$ cat src/rtl/ring_shift_n.sv
// Parametrised ring / Johnson / serial-shift register with parallel load,
// direction control, a modulo-WIDTH step counter and a one-cycle wrap pulse.
module ring_shift_n #(
  parameter int               WIDTH     = 5,
  parameter logic [WIDTH-1:0] RESET_VAL = '0
) (
  input  logic                       clk,
  input  logic                       clear,
  input  logic                       en,
  input  logic [1:0]                 mode,
  input  logic                       dir,
  input  logic                       sin,
  input  logic [WIDTH-1:0]           load_val,
  output logic [WIDTH-1:0]           q,
  output logic [$clog2(WIDTH)-1:0]   step_cnt,
  output logic                       wrap
);

  localparam int CW = $clog2(WIDTH);

  localparam logic [1:0] MODE_RING    = 2'b00;
  localparam logic [1:0] MODE_JOHNSON = 2'b01;
  localparam logic [1:0] MODE_SHIFT   = 2'b10;
  localparam logic [1:0] MODE_LOAD    = 2'b11;

  logic [WIDTH-1:0] q_reg, q_next;
  logic [WIDTH-1:0] shl_next, shr_next;
  logic [CW-1:0]    cnt_reg, cnt_next;
  logic             wrap_reg, wrap_next;
  logic             exit_bit, entry_bit, cnt_last;

  assign exit_bit = dir ? q_reg[0] : q_reg[WIDTH-1];

  always_comb begin
    entry_bit = sin;
    case (mode)
      MODE_RING:    entry_bit = exit_bit | sin;
      MODE_JOHNSON: entry_bit = ~exit_bit;
      MODE_SHIFT:   entry_bit = sin;
      default:      entry_bit = sin;
    endcase
  end

  // Both shift directions are built in parallel; dir just picks one.
  generate
    for (genvar gi = 0; gi < WIDTH; gi++) begin : g_stage
      if (gi == 0) begin : g_lsb
        assign shl_next[gi] = entry_bit;
      end else begin : g_up
        assign shl_next[gi] = q_reg[gi-1];
      end
      if (gi == WIDTH-1) begin : g_msb
        assign shr_next[gi] = entry_bit;
      end else begin : g_down
        assign shr_next[gi] = q_reg[gi+1];
      end
    end
  endgenerate

  // Counter rolls over at WIDTH-1, not at 2^CW-1.
  assign cnt_last = (cnt_reg == CW'(WIDTH-1));

  always_comb begin
    q_next    = q_reg;
    cnt_next  = cnt_reg;
    wrap_next = 1'b0;
    if (en) begin
      if (mode == MODE_LOAD) begin
        q_next   = load_val;
        cnt_next = '0;
      end else begin
        q_next    = dir ? shr_next : shl_next;
        cnt_next  = cnt_last ? '0 : cnt_reg + CW'(1);
        wrap_next = cnt_last;
      end
    end
  end

  always_ff @(posedge clk) begin
    if (clear) begin
      q_reg    <= RESET_VAL;
      cnt_reg  <= '0;
      wrap_reg <= 1'b0;
    end else begin
      q_reg    <= q_next;
      cnt_reg  <= cnt_next;
      wrap_reg <= wrap_next;
    end
  end

  assign q        = q_reg;
  assign step_cnt = cnt_reg;
  assign wrap     = wrap_reg;

endmodule

$ cat config.mk
export PLATFORM = asap7
export DESIGN_NAME = ring_shift_n
export DESIGN_NICKNAME = d
export VERILOG_FILES = /design/src/rtl/ring_shift_n.sv
export SDC_FILE = /design/constraint.sdc
export NUM_CORES = 1
export LEC_CHECK = 0
export ABC_AREA = 1
export BUFFER_PORTS_ARGS = -buffer_cell BUFx3_ASAP7_75t_R
export CAP_MARGIN = 15
export CORE_MARGIN = 2
export CORE_UTILIZATION = 46
export CORNER = BC
export DETAILED_ROUTE_END_ITERATION = 16
export PLACE_DENSITY = 0.75
export SLEW_MARGIN = 5
export SYNTH_ARGS = -nofsm -noshare
export SYNTH_HDL_FRONTEND = slang
export SYNTH_SLANG_ARGS = --single-unit
$ cat constraint.sdc
# times in ps, capacitances in fF
create_clock -name clk -period 130 [get_ports clk]
set_clock_uncertainty 15 [all_clocks]
set_input_delay 13 -clock clk [delete_from_list [all_inputs] [get_ports clk]]
set_output_delay 13 -clock clk [all_outputs]
set_load 0.5 [all_outputs]
## After elaboration in Yosys (flattened, before gate mapping)

Index checks and enable logic that the tools add are counted.

- Register bits after elaboration: 9
- Bits of input ports: 12

- Add/subtract/negate cells: 1
- Equality and inequality tests: 3
- Muxes and demuxes: 6
- Bitwise operators: 3
- Reduce and logical (&&, ||, !) cells: 2

Operators by type and width:

| kind | number |
|---|---|
| 5-bit two-way mux | 2 |
| 3-bit two-way mux | 2 |
| 3-bit by 1-bit adder with 3-bit output (second input constant) | 1 |
| 3-bit == test (second input constant) | 1 |
| 3-bit OR reduction | 1 |
| 2-bit by 1-bit == test with 1-bit output (second input constant) | 1 |
| 2-bit == test (second input constant) | 1 |
| 2-bit logical NOT | 1 |
| 1-bit inverter | 2 |
| 1-bit one-hot mux with 2 select lines | 1 |
| 1-bit two-way mux | 1 |
| 1-bit OR | 1 |

## Longest topological paths before layout

Gate-level depths: netlist of run 1.

- Depth after elaboration: 5
- Mapped depth: 7
- Depth with buffers taken out: 6

## Worst setup path before layout of run 1

OpenSTA, ideal clock, no wires.

- Path type: flip-flop to flip-flop
- Start: register cnt_reg[1] (netlist: step_cnt[1])
- End: register cnt_reg[2] (netlist: step_cnt[2])
- Library setup time: 15.2 ps
- Arrival time: 109.5 ps
- Required time: 99.8 ps
- Slack: -9.7 ps
- Stages on the path, launching flop included: 4
- Path buffers: 0
- Period minus slack after synthesis: 139.7 ps
- Cell sequence: DFFHQNx1 -> XNOR2x2 -> AOI21x1 -> OA211x2

- Longest elaborated chain between the ends: 3

Ends and longest elaborated chain:

| what | line | text |
|---|---|---|
| start, declared | 28 | `logic [CW-1:0] cnt_reg, cnt_next;` |
| start signal, assigned | 86 | `cnt_reg <= cnt_next;` |
| 3-bit by 1-bit adder with 3-bit output or 3-bit == test (tied branches) | 73, 61 |  |
| 3-bit two-way mux * | 73 | `cnt_next = cnt_last ? '0 : cnt_reg + CW'(1);` |
| 3-bit two-way mux * | 68 | `if (mode == MODE_LOAD) begin` |

Mark *: on every way between the ends. The rest lies on a longest branch, timed or not.
A chain may end at the register's enable or synchronous reset.

## Worst setup path after layout of run 1

- Start: register cnt_reg[0] (netlist: step_cnt[0])
- End: register cnt_reg[2] (netlist: step_cnt[2])

The elaborated chain is that of the path after synthesis.

==> results.py, run 1 <==
metrics = {
    "routing": {
        "wl_um": 207,
        "drtIter0Drc": 19,
        "route.detailed.drc": 0,
        "num_vias": 782,
        "via_per_inst": 5.21,
        "wl_per_cell_um": 1.38,
        "dr.pass1.iters": 2,
        "drtAntennaViolNets": 0,
    },
    "synth": {
        "avgSynthCellArea_um2": 0.121,
        "synth_ff_type": "DFFHQNx1",
        "synth-seq-area-share": 0.281,
        "synth-async-reset-ratio": 0,
        "synth_top_area_share": 0.281,
        "synth-seq-cells": 9,
        "syn_inst": 77,
        "synth.top_cells.by_area": "DFFHQNx1 (28%), AO21x1 (8.4%), AOI21x1 (7.5%)",
        "mappedNetlistNets": 89,
        "yosysWarnings": 1,
        "yosysTopAreaCell": "DFFHQNx1",
        "netlist_area_um2": 9.33,
        "yosysUniqueCellTypes": 19,
    },
    "cts": {
        "clk_pin_slew_worst_paths_ps": 13,
        "clockBufferDepth": 2,
        "htree_num_levels": 1,
        "cts_buffers": 3,
        "cts_tree": "built",
        "clock-sinks": 9,
        "insertion_delay_ps": 29,
        "root_buffer": "BUFx2",
    },
    "critical_path": {
        "required_ps": 137,
        "crit_chain": "BUFx3, XNOR2x2, AOI21x1, OA211x2",
        "path_class": "register to register",
        "cp_slowest_stage_delay_ps": 43,
        "critPathLaunchType": "register",
        "crit_path_end_kind": "register",
        "cp_top_family": "flip-flops",
        "slowest_stage": "DFFHQNx1",
        "path_buf_inv": 1,
        "arrival_ps": 144,
        "path_max_fanout": 3,
    },
    "placed_design": {
        "gp_congestion": 0.499,
        "dp_hpwl_um": 164,
        "port_buffers": 20,
        "placed_cell_area_um2": 12.2,
        "place_worst_setup_slack_ps": -7.07,
    },
    "pwr": {
        "p_leak_nw": 8.41,
        "power_density_mw_per_mm2": 22900,
        "ir_drop_v": 0.00834,
    },
    "sta": {
        "relSlewSlack": 0.912,
        "hold_viol": 0,
        "fin_crit_ps": 137,
        "worstMarginPinSlew_ps": 28.2,
        "period_share": 1.05,
        "max_freq_mhz": 7300,
        "rsz0062_at_grt": "true",
        "setup-violations-final": 7,
        "postLayoutSetupSlackWorst_ps": -7.01,
        "timing_max_transition_violations_final": 0,
    },
    "final_layout": {
        "design_area_um2": 13.6,
        "drive_gt1_frac": 0.602,
        "final_nets": 131,
        "syn_to_final_growth_pct": 45.3,
        "n_antenna_cell": 0,
        "largest_reg_flops": 5,
    },
    "die": {
        "die_w_um": 8.50,
        "die_y_um": 8.50,
        "ioPinCount": 21,
        "die_area_um2": 72.3,
        "core_area_um2": 19.1,
        "initial_core_util": 0.488,
        "rows": 16,
    },
    "worst_hold_path": {
        "hold_class": "input port to register",
    },
    "global_route": {
        "grt_pass1_vias": 777,
        "grt_max_degree": 11,
        "grt_first_pass_wirelength_um": 350,
        "grt-ovfl-total": 0,
        "grt.total_usage": 0.0391,
    },
    "run_status": {
        "violations": "setup timing",
        "status": "finished, violations left",
    },
    "flow_run": {
        "cap_violations": 0,
    },
}
-- metrics by stage --
stage          total power [mW]  setup TNS [ps]  instances  utilization  hold slack (ps)
4_1_cts                   0.309           -16.7        148        0.700            0.667
6_report                  0.310           -18.3        150        0.709             2.75
2_1_floorplan             0.190           -11.1         77            -             2.48
3_3_place_gp              0.222           -18.9        132        0.637             14.9
3_5_place_dp              0.222           -24.9        132        0.637             15.4
5_1_grt                   0.321           -47.3        150        0.709             2.84
-- power breakdown --
group	switching (mW)	total [mW]	internal, mW
Sequential	0.00822	0.122	0.114
Combinational	0.0491	0.108	0.0590
Clock	0.0393	0.0800	0.0407
-- cells in the mapped netlist, types with 2 or more instances --
library cell and count:
INVx1 13, AO21x1 9, DFFHQNx1 9, AOI21x1 6, AND2x2 5, OA211x2 5
OAI21x1 5, NAND2x2 4, NOR2x1 4, INVx2 3, NAND2x1 3, OA21x2 3
BUFx6f 2
-- area by class of cell --
class / instances / area (um2)
Clock buffer: 4 / 0.292
Multi-Input combinational cell: 49 / 5.57
Timing Repair Buffer: 39 / 3.24
Sequential cell: 9 / 2.67
Tap cell: 32 / 0.933
Fill cell: 109 / 5.57
Inverter: 17 / 0.860
-- routing by layer --
| metal | share of wire | track usage | wire length, um | vias to the layer above |
|---|---|---|---|---|
| M3 | 0.50 | 0.0776 | 104 | 39 |
| M6 | 0 | 0 | 0 | 0 |
| M2 | 0.35 | 0.0748 | 73 | 397 |
| M7 | 0 | 0 | 0 | - |
| M1 | - | - | - | 332 |
| M5 | 0.048 | 0.0125 | 10 | 0 |
| M4 | 0.092 | 0.0258 | 19 | 14 |
-- cells in the final DEF, fill, tap and decap left out, types with 3 or more instances in the layout --
| master | netlist | routed |
|---|---|---|
| BUFx3 | 0 | 27 |
| AND2x2 | 5 | 5 |
| INVx2 | 3 | 4 |
| NAND2x1 | 3 | 3 |
| OAI21x1 | 5 | 5 |
| OA211x2 | 5 | 5 |
| BUFx2 | 0 | 16 |
| NAND2x2 | 4 | 4 |
| INVx1 | 13 | 12 |
| DFFHQNx2 | 0 | 3 |
| DFFHQNx1 | 9 | 6 |
| NOR2x1 | 4 | 4 |
| AOI21x1 | 6 | 6 |
| AO21x1 | 9 | 9 |
| OA21x2 | 3 | 3 |
-- cells by family after synthesis --
| group | count (synthesis) | share of synthesized area |
|---|---|---|
| simple gates | 19 | 0.247 |
| xor+xnor | 1 | 0.0172 |
| buf+inv | 19 | 0.122 |
| flops | 9 | 0.281 |
| compound gates | 29 | 0.333 |
-- final timing paths --
path | startpoint | end | slack, ps | cells after the start
setup / recovery | step_cnt[0] | step_cnt[2] | -7 | 4
hold / removal | mode[0] | q[4] | 3 | 5
setup reg to reg | step_cnt[0] | step_cnt[2] | -7 | 4
hold reg to reg | step_cnt[2] | wrap | 39 | 2
-- tightest hold or removal path, delay by kind of cell --
kind | cells | cell delay [ps]
AO/OA/AOI/OAI | 3 | 24
buffers and inverters | 1 | 11
AND/OR/NAND/NOR | 1 | 8
-- repair_timing --
action / 4_1_cts / 5_1_grt
endpoints found under the hold margin: 6 / 1
setup buffers: 3 / 1
gates resized for setup: 2 / 0
pin swaps: 5 / 2
setup endpoints to repair: 10 / 11
hold buffers: 11 / 1
(Power assumes the default switching activity.)
==> run 2, diff against run 1 <==
SKIP_CTS_REPAIR_TIMING = 1   (was default)
==> results.py, run 2 (same netlist as run 1, synthesis figures left out) <==
metrics = {
    "run_status": {
        "status": "finished, violations left",
        "violations": "setup timing",
    },
    "final_layout": {
        "drive_gt1_frac": 0.619,
        "final_nets": 131,
        "multiInputGateArea_um2": 5.57,
        "fillers": 107,
        "mostFrequentLayoutCell": "BUFx3",
        "ff_latch_area_um2": 2.67,
        "largest_reg_flops": 5,
        "final_cell_mix": "BUFx3 (26), BUFx2 (16), INVx1 (10)",
        "n_antenna_cell": 0,
        "syn_to_final_growth_pct": 45.9,
    },
    "routing": {
        "drtAntennaViolNets": 0,
        "wl_per_cell_um": 1.37,
        "dr.pass1.iters": 2,
        "wl_um": 206,
        "drtIter0Drc": 22,
        "num_vias": 790,
        "via_per_inst": 5.27,
        "route.detailed.drc": 0,
    },
    "cts": {
        "cts_tree": "built",
        "clockBufferDepth": 2,
        "htree_num_levels": 1,
        "clk_pin_slew_worst_paths_ps": 15,
        "clock-sinks": 9,
        "insertion_delay_ps": 29,
        "root_buffer": "BUFx2",
        "cts_buffers": 3,
    },
    "die": {
        "die_y_um": 8.50,
        "ioPinCount": 21,
        "core_area_um2": 19.1,
        "die_w_um": 8.50,
        "rows": 16,
        "die_area_um2": 72.3,
        "initial_core_util": 0.488,
    },
    "pwr": {
        "ir_drop_v": 0.00841,
        "power_density_mw_per_mm2": 22900,
        "p_leak_nw": 8.41,
        "finalPower_mw": 0.312,
    },
    "global_route": {
        "grt.total_usage": 0.0353,
        "grt_max_degree": 11,
        "grt_first_pass_wirelength_um": 313,
        "grt_pass1_vias": 706,
        "grt-ovfl-total": 0,
    },
    "critical_path": {
        "path_buf_inv": 1,
        "cp_slowest_stage_delay_ps": 40,
        "cp_top_family": "flip-flops",
        "path_class": "register to register",
        "crit_path_end_kind": "register",
        "arrival_ps": 143,
        "path_max_fanout": 2,
        "critPathLaunchType": "register",
        "slowest_stage": "DFFHQNx1",
        "crit_chain": "BUFx3, XNOR2x2, AOI21x1, OA211x2",
        "required_ps": 137,
    },
    "sta": {
        "fin_crit_ps": 136,
        "rsz0062_at_grt": "true",
        "hold_viol": 0,
        "max_freq_mhz": 7370,
        "worstMarginPinSlew_ps": 28.3,
        "timing_max_transition_violations_final": 0,
        "final.setup.tns_ps": -19.0,
        "postLayoutSetupSlackWorst_ps": -5.69,
        "period_share": 1.04,
        "relSlewSlack": 0.912,
        "setup-violations-final": 9,
    },
    "flow_run": {
        "cap_violations": 0,
    },
    "placed_design": {
        "place_worst_setup_slack_ps": -7.07,
        "dp_hpwl_um": 164,
        "port_buffers": 20,
        "gp_congestion": 0.499,
    },
    "worst_hold_path": {
        "hold_class": "input port to register",
    },
}
## run 2: cell types whose count changed in the layout (fill, tap and decap cells not counted)
| cell | previous run | this run |
|---|---|---|
| INVx2 | 4 | 6 |
| BUFx3 | 27 | 26 |
| INVx1 | 12 | 10 |
| BUFx4f | 0 | 1 |
## run 2: path summary, 6_finish.rpt
kind / start / end / cells after the start / slack, ps
max: step_cnt[0] / step_cnt[2] / 4 / -6
min: en / q[2] / 3 / 2
max reg2reg: step_cnt[0] / step_cnt[2] / 4 / -6
min reg2reg: step_cnt[2] / wrap / 2 / 39
## run 2: where the power goes
group	internal, mW	switching (mW)
sequential	0.114	0.00731
clock	0.0407	0.0398
combinational	0.0599	0.0502
total	0.214	0.0973
## run 2: cell type report
class,instances,area share
tap,32,0.0685
timing repair buffer,39,0.240
inverter,17,0.0653
multi-input combinational,49,0.409
clock buffer,4,0.0214
sequential,9,0.196
## run 2: per-stage QoR
| stage | hold WS [ps] | cells | util | area, um2 |
|---|---|---|---|---|
| CTS | -16.9 | 136 | 0.652 | 12.5 |
| floorplan | 2.48 | 77 | - | 9.36 |
| detailed placement | 15.4 | 132 | 0.637 | 12.2 |
| finish | 1.53 | 150 | 0.712 | 13.6 |
| global route | 1.30 | 150 | 0.712 | 13.6 |
| global placement | 14.9 | 132 | 0.637 | 12.2 |
## run 2: worst reg2reg max path, stage by stage (launching register included)
cell and delay, ps:
DFFHQNx1 40, BUFx3 17, XNOR2x2 28, AOI21x1 10, OA211x2 20
## run 2: per-layer routing
metal  routed length [um]  vias up  part of all wire  GRT usage
M7                      0        -                 0          0
M6                      0        0                 0          0
M5                     14        0             0.068     0.0131
M4                     18       14             0.087     0.0270
M3                    100       37              0.49     0.0656
M2                     72      407              0.35     0.0677
M1                      -      332                 -          -
==> run 3, diff against run 2 <==
CORE_ASPECT_RATIO = 1.2   (was default)
==> results.py, run 3 (same netlist as run 1, synthesis figures left out) <==
metrics = {
    "run_status": {
        "status": "finished, violations left",
        "violations": "setup timing",
    },
    "sta": {
        "postLayoutSetupSlackWorst_ps": -7.86,
        "max_freq_mhz": 7250,
        "hold_ws_ps": 0.827,
        "hold_viol": 0,
        "fin_crit_ps": 138,
        "rsz0062_at_grt": "true",
        "relSlewSlack": 0.901,
        "setup-violations-final": 9,
        "timing_max_transition_violations_final": 0,
        "period_share": 1.06,
        "worstMarginPinSlew_ps": 31.8,
    },
    "cts": {
        "clockBufferDepth": 2,
        "htree_num_levels": 1,
        "root_buffer": "BUFx2",
        "clock-sinks": 9,
        "cts_buffers": 3,
        "cts_tree": "built",
        "clk_pin_slew_worst_paths_ps": 14,
        "insertion_delay_ps": 29,
    },
    "routing": {
        "drtIter0Drc": 1,
        "wl_m3_um": 110,
        "wl_m2_um": 75,
        "dr.pass1.iters": 2,
        "wl_um": 207,
        "drtAntennaViolNets": 0,
        "wl_m4_um": 9,
        "num_vias": 793,
        "route.detailed.drc": 0,
        "via_per_inst": 5.12,
        "wl_per_cell_um": 1.34,
    },
    "final_layout": {
        "final_cells": 155,
        "fillers": 107,
        "drive_gt1_frac": 0.628,
        "mostFrequentLayoutCell": "BUFx3",
        "final_nets": 134,
        "largest_reg_flops": 5,
        "syn_to_final_growth_pct": 50.6,
        "final_cell_mix": "BUFx3 (31), BUFx2 (14), INVx1 (9), AO21x1 (9)",
        "n_antenna_cell": 0,
    },
    "critical_path": {
        "path_max_fanout": 4,
        "path_class": "register to output pin",
        "worstReg2RegStart": "step_cnt[0]",
        "arrival_ps": 110,
        "critPathLaunch": "q[0]",
        "required_ps": 102,
        "critPathLaunchType": "register",
        "crit_path_end_kind": "output pin",
    },
    "worst_hold_path": {
        "hold_class": "input port to register",
        "holdCritStartpoint": "clear",
    },
    "pwr": {
        "power_density_mw_per_mm2": 22400,
        "seqPwrFrac": 0.381,
        "comb_power_share": 0.370,
        "intPower_mw": 0.218,
        "swShare": 0.306,
        "ir_drop_v": 0.00525,
        "clock_power_share": 0.249,
        "switchingPower_mw": 0.0964,
        "p_leak_nw": 8.91,
    },
    "placed_design": {
        "port_buffers": 20,
        "dp.cells": 136,
        "dp_hpwl_um": 163,
        "gp_congestion": 0.505,
        "place_worst_setup_slack_ps": -5.90,
    },
    "global_route": {
        "grt_max_degree": 11,
        "grt.total_usage": 0.0341,
        "grt_first_pass_wirelength_um": 315,
        "grt-ovfl-total": 0,
        "grt_pass1_vias": 709,
    },
    "die": {
        "die_w_um": 8.11,
        "ioPinCount": 21,
        "core_area_um2": 18.6,
        "die_y_um": 8.93,
        "rows": 17,
        "initial_core_util": 0.502,
        "die_area_um2": 72.5,
    },
    "flow_run": {
        "cap_violations": 0,
    },
}
[run 3: layout make-up]
type	count	area (um2)	area share
Clock buffer	4	0.292	0.0207
Inverter	17	0.904	0.0643
Multi-Input combinational cell	49	5.63	0.400
Sequential cell	9	2.65	0.189
Tap cell	34	0.991	0.0705
Timing Repair Buffer	42	3.59	0.255
[run 3: layer usage]
metal  vias up  part of all wire  GRT usage
M1         338                 -          -
M7           -                 0          0
M3          33              0.53     0.0690
M5           0             0.053     0.0202
M6           0                 0          0
M2         405              0.36     0.0642
M4          17             0.043     0.0134
[run 3: worst max-delay path: stages, from the launching register on]
cell and delay [ps]:
DFFHQNx1 46, BUFx3 20, INVx2 5, BUFx3 11
[run 3: metrics by stage]
step	area, um2	TNS [ps]	utilization	power [mW]
after floorplan	9.36	-11.1	-	0.190
after global placement	12.4	-18.8	0.668	0.224
after detailed placement	12.4	-22.4	0.668	0.225
after CTS	12.7	-44.9	0.684	0.301
after global routing	14.1	-73.9	0.756	0.326
final	14.1	-37.6	0.756	0.315
[run 3: final timing paths]
check	cells past startpoint	to	slack, ps
setup / recovery	3	q[0]	-8
hold / removal	4	q[3]	0.8
setup reg to reg	4	step_cnt[2]	-6
hold reg to reg	2	q[1]	40
[run 3: power groups by stage]
stage               clock network, mW  registers, mW  logic [mW]
finish                         0.0784          0.120       0.116
global route                   0.0840          0.120       0.122
CTS                            0.0790          0.121       0.101
detailed placement                  0          0.124       0.101
global placement                    0          0.124       0.100
floorplan                           0          0.125      0.0659
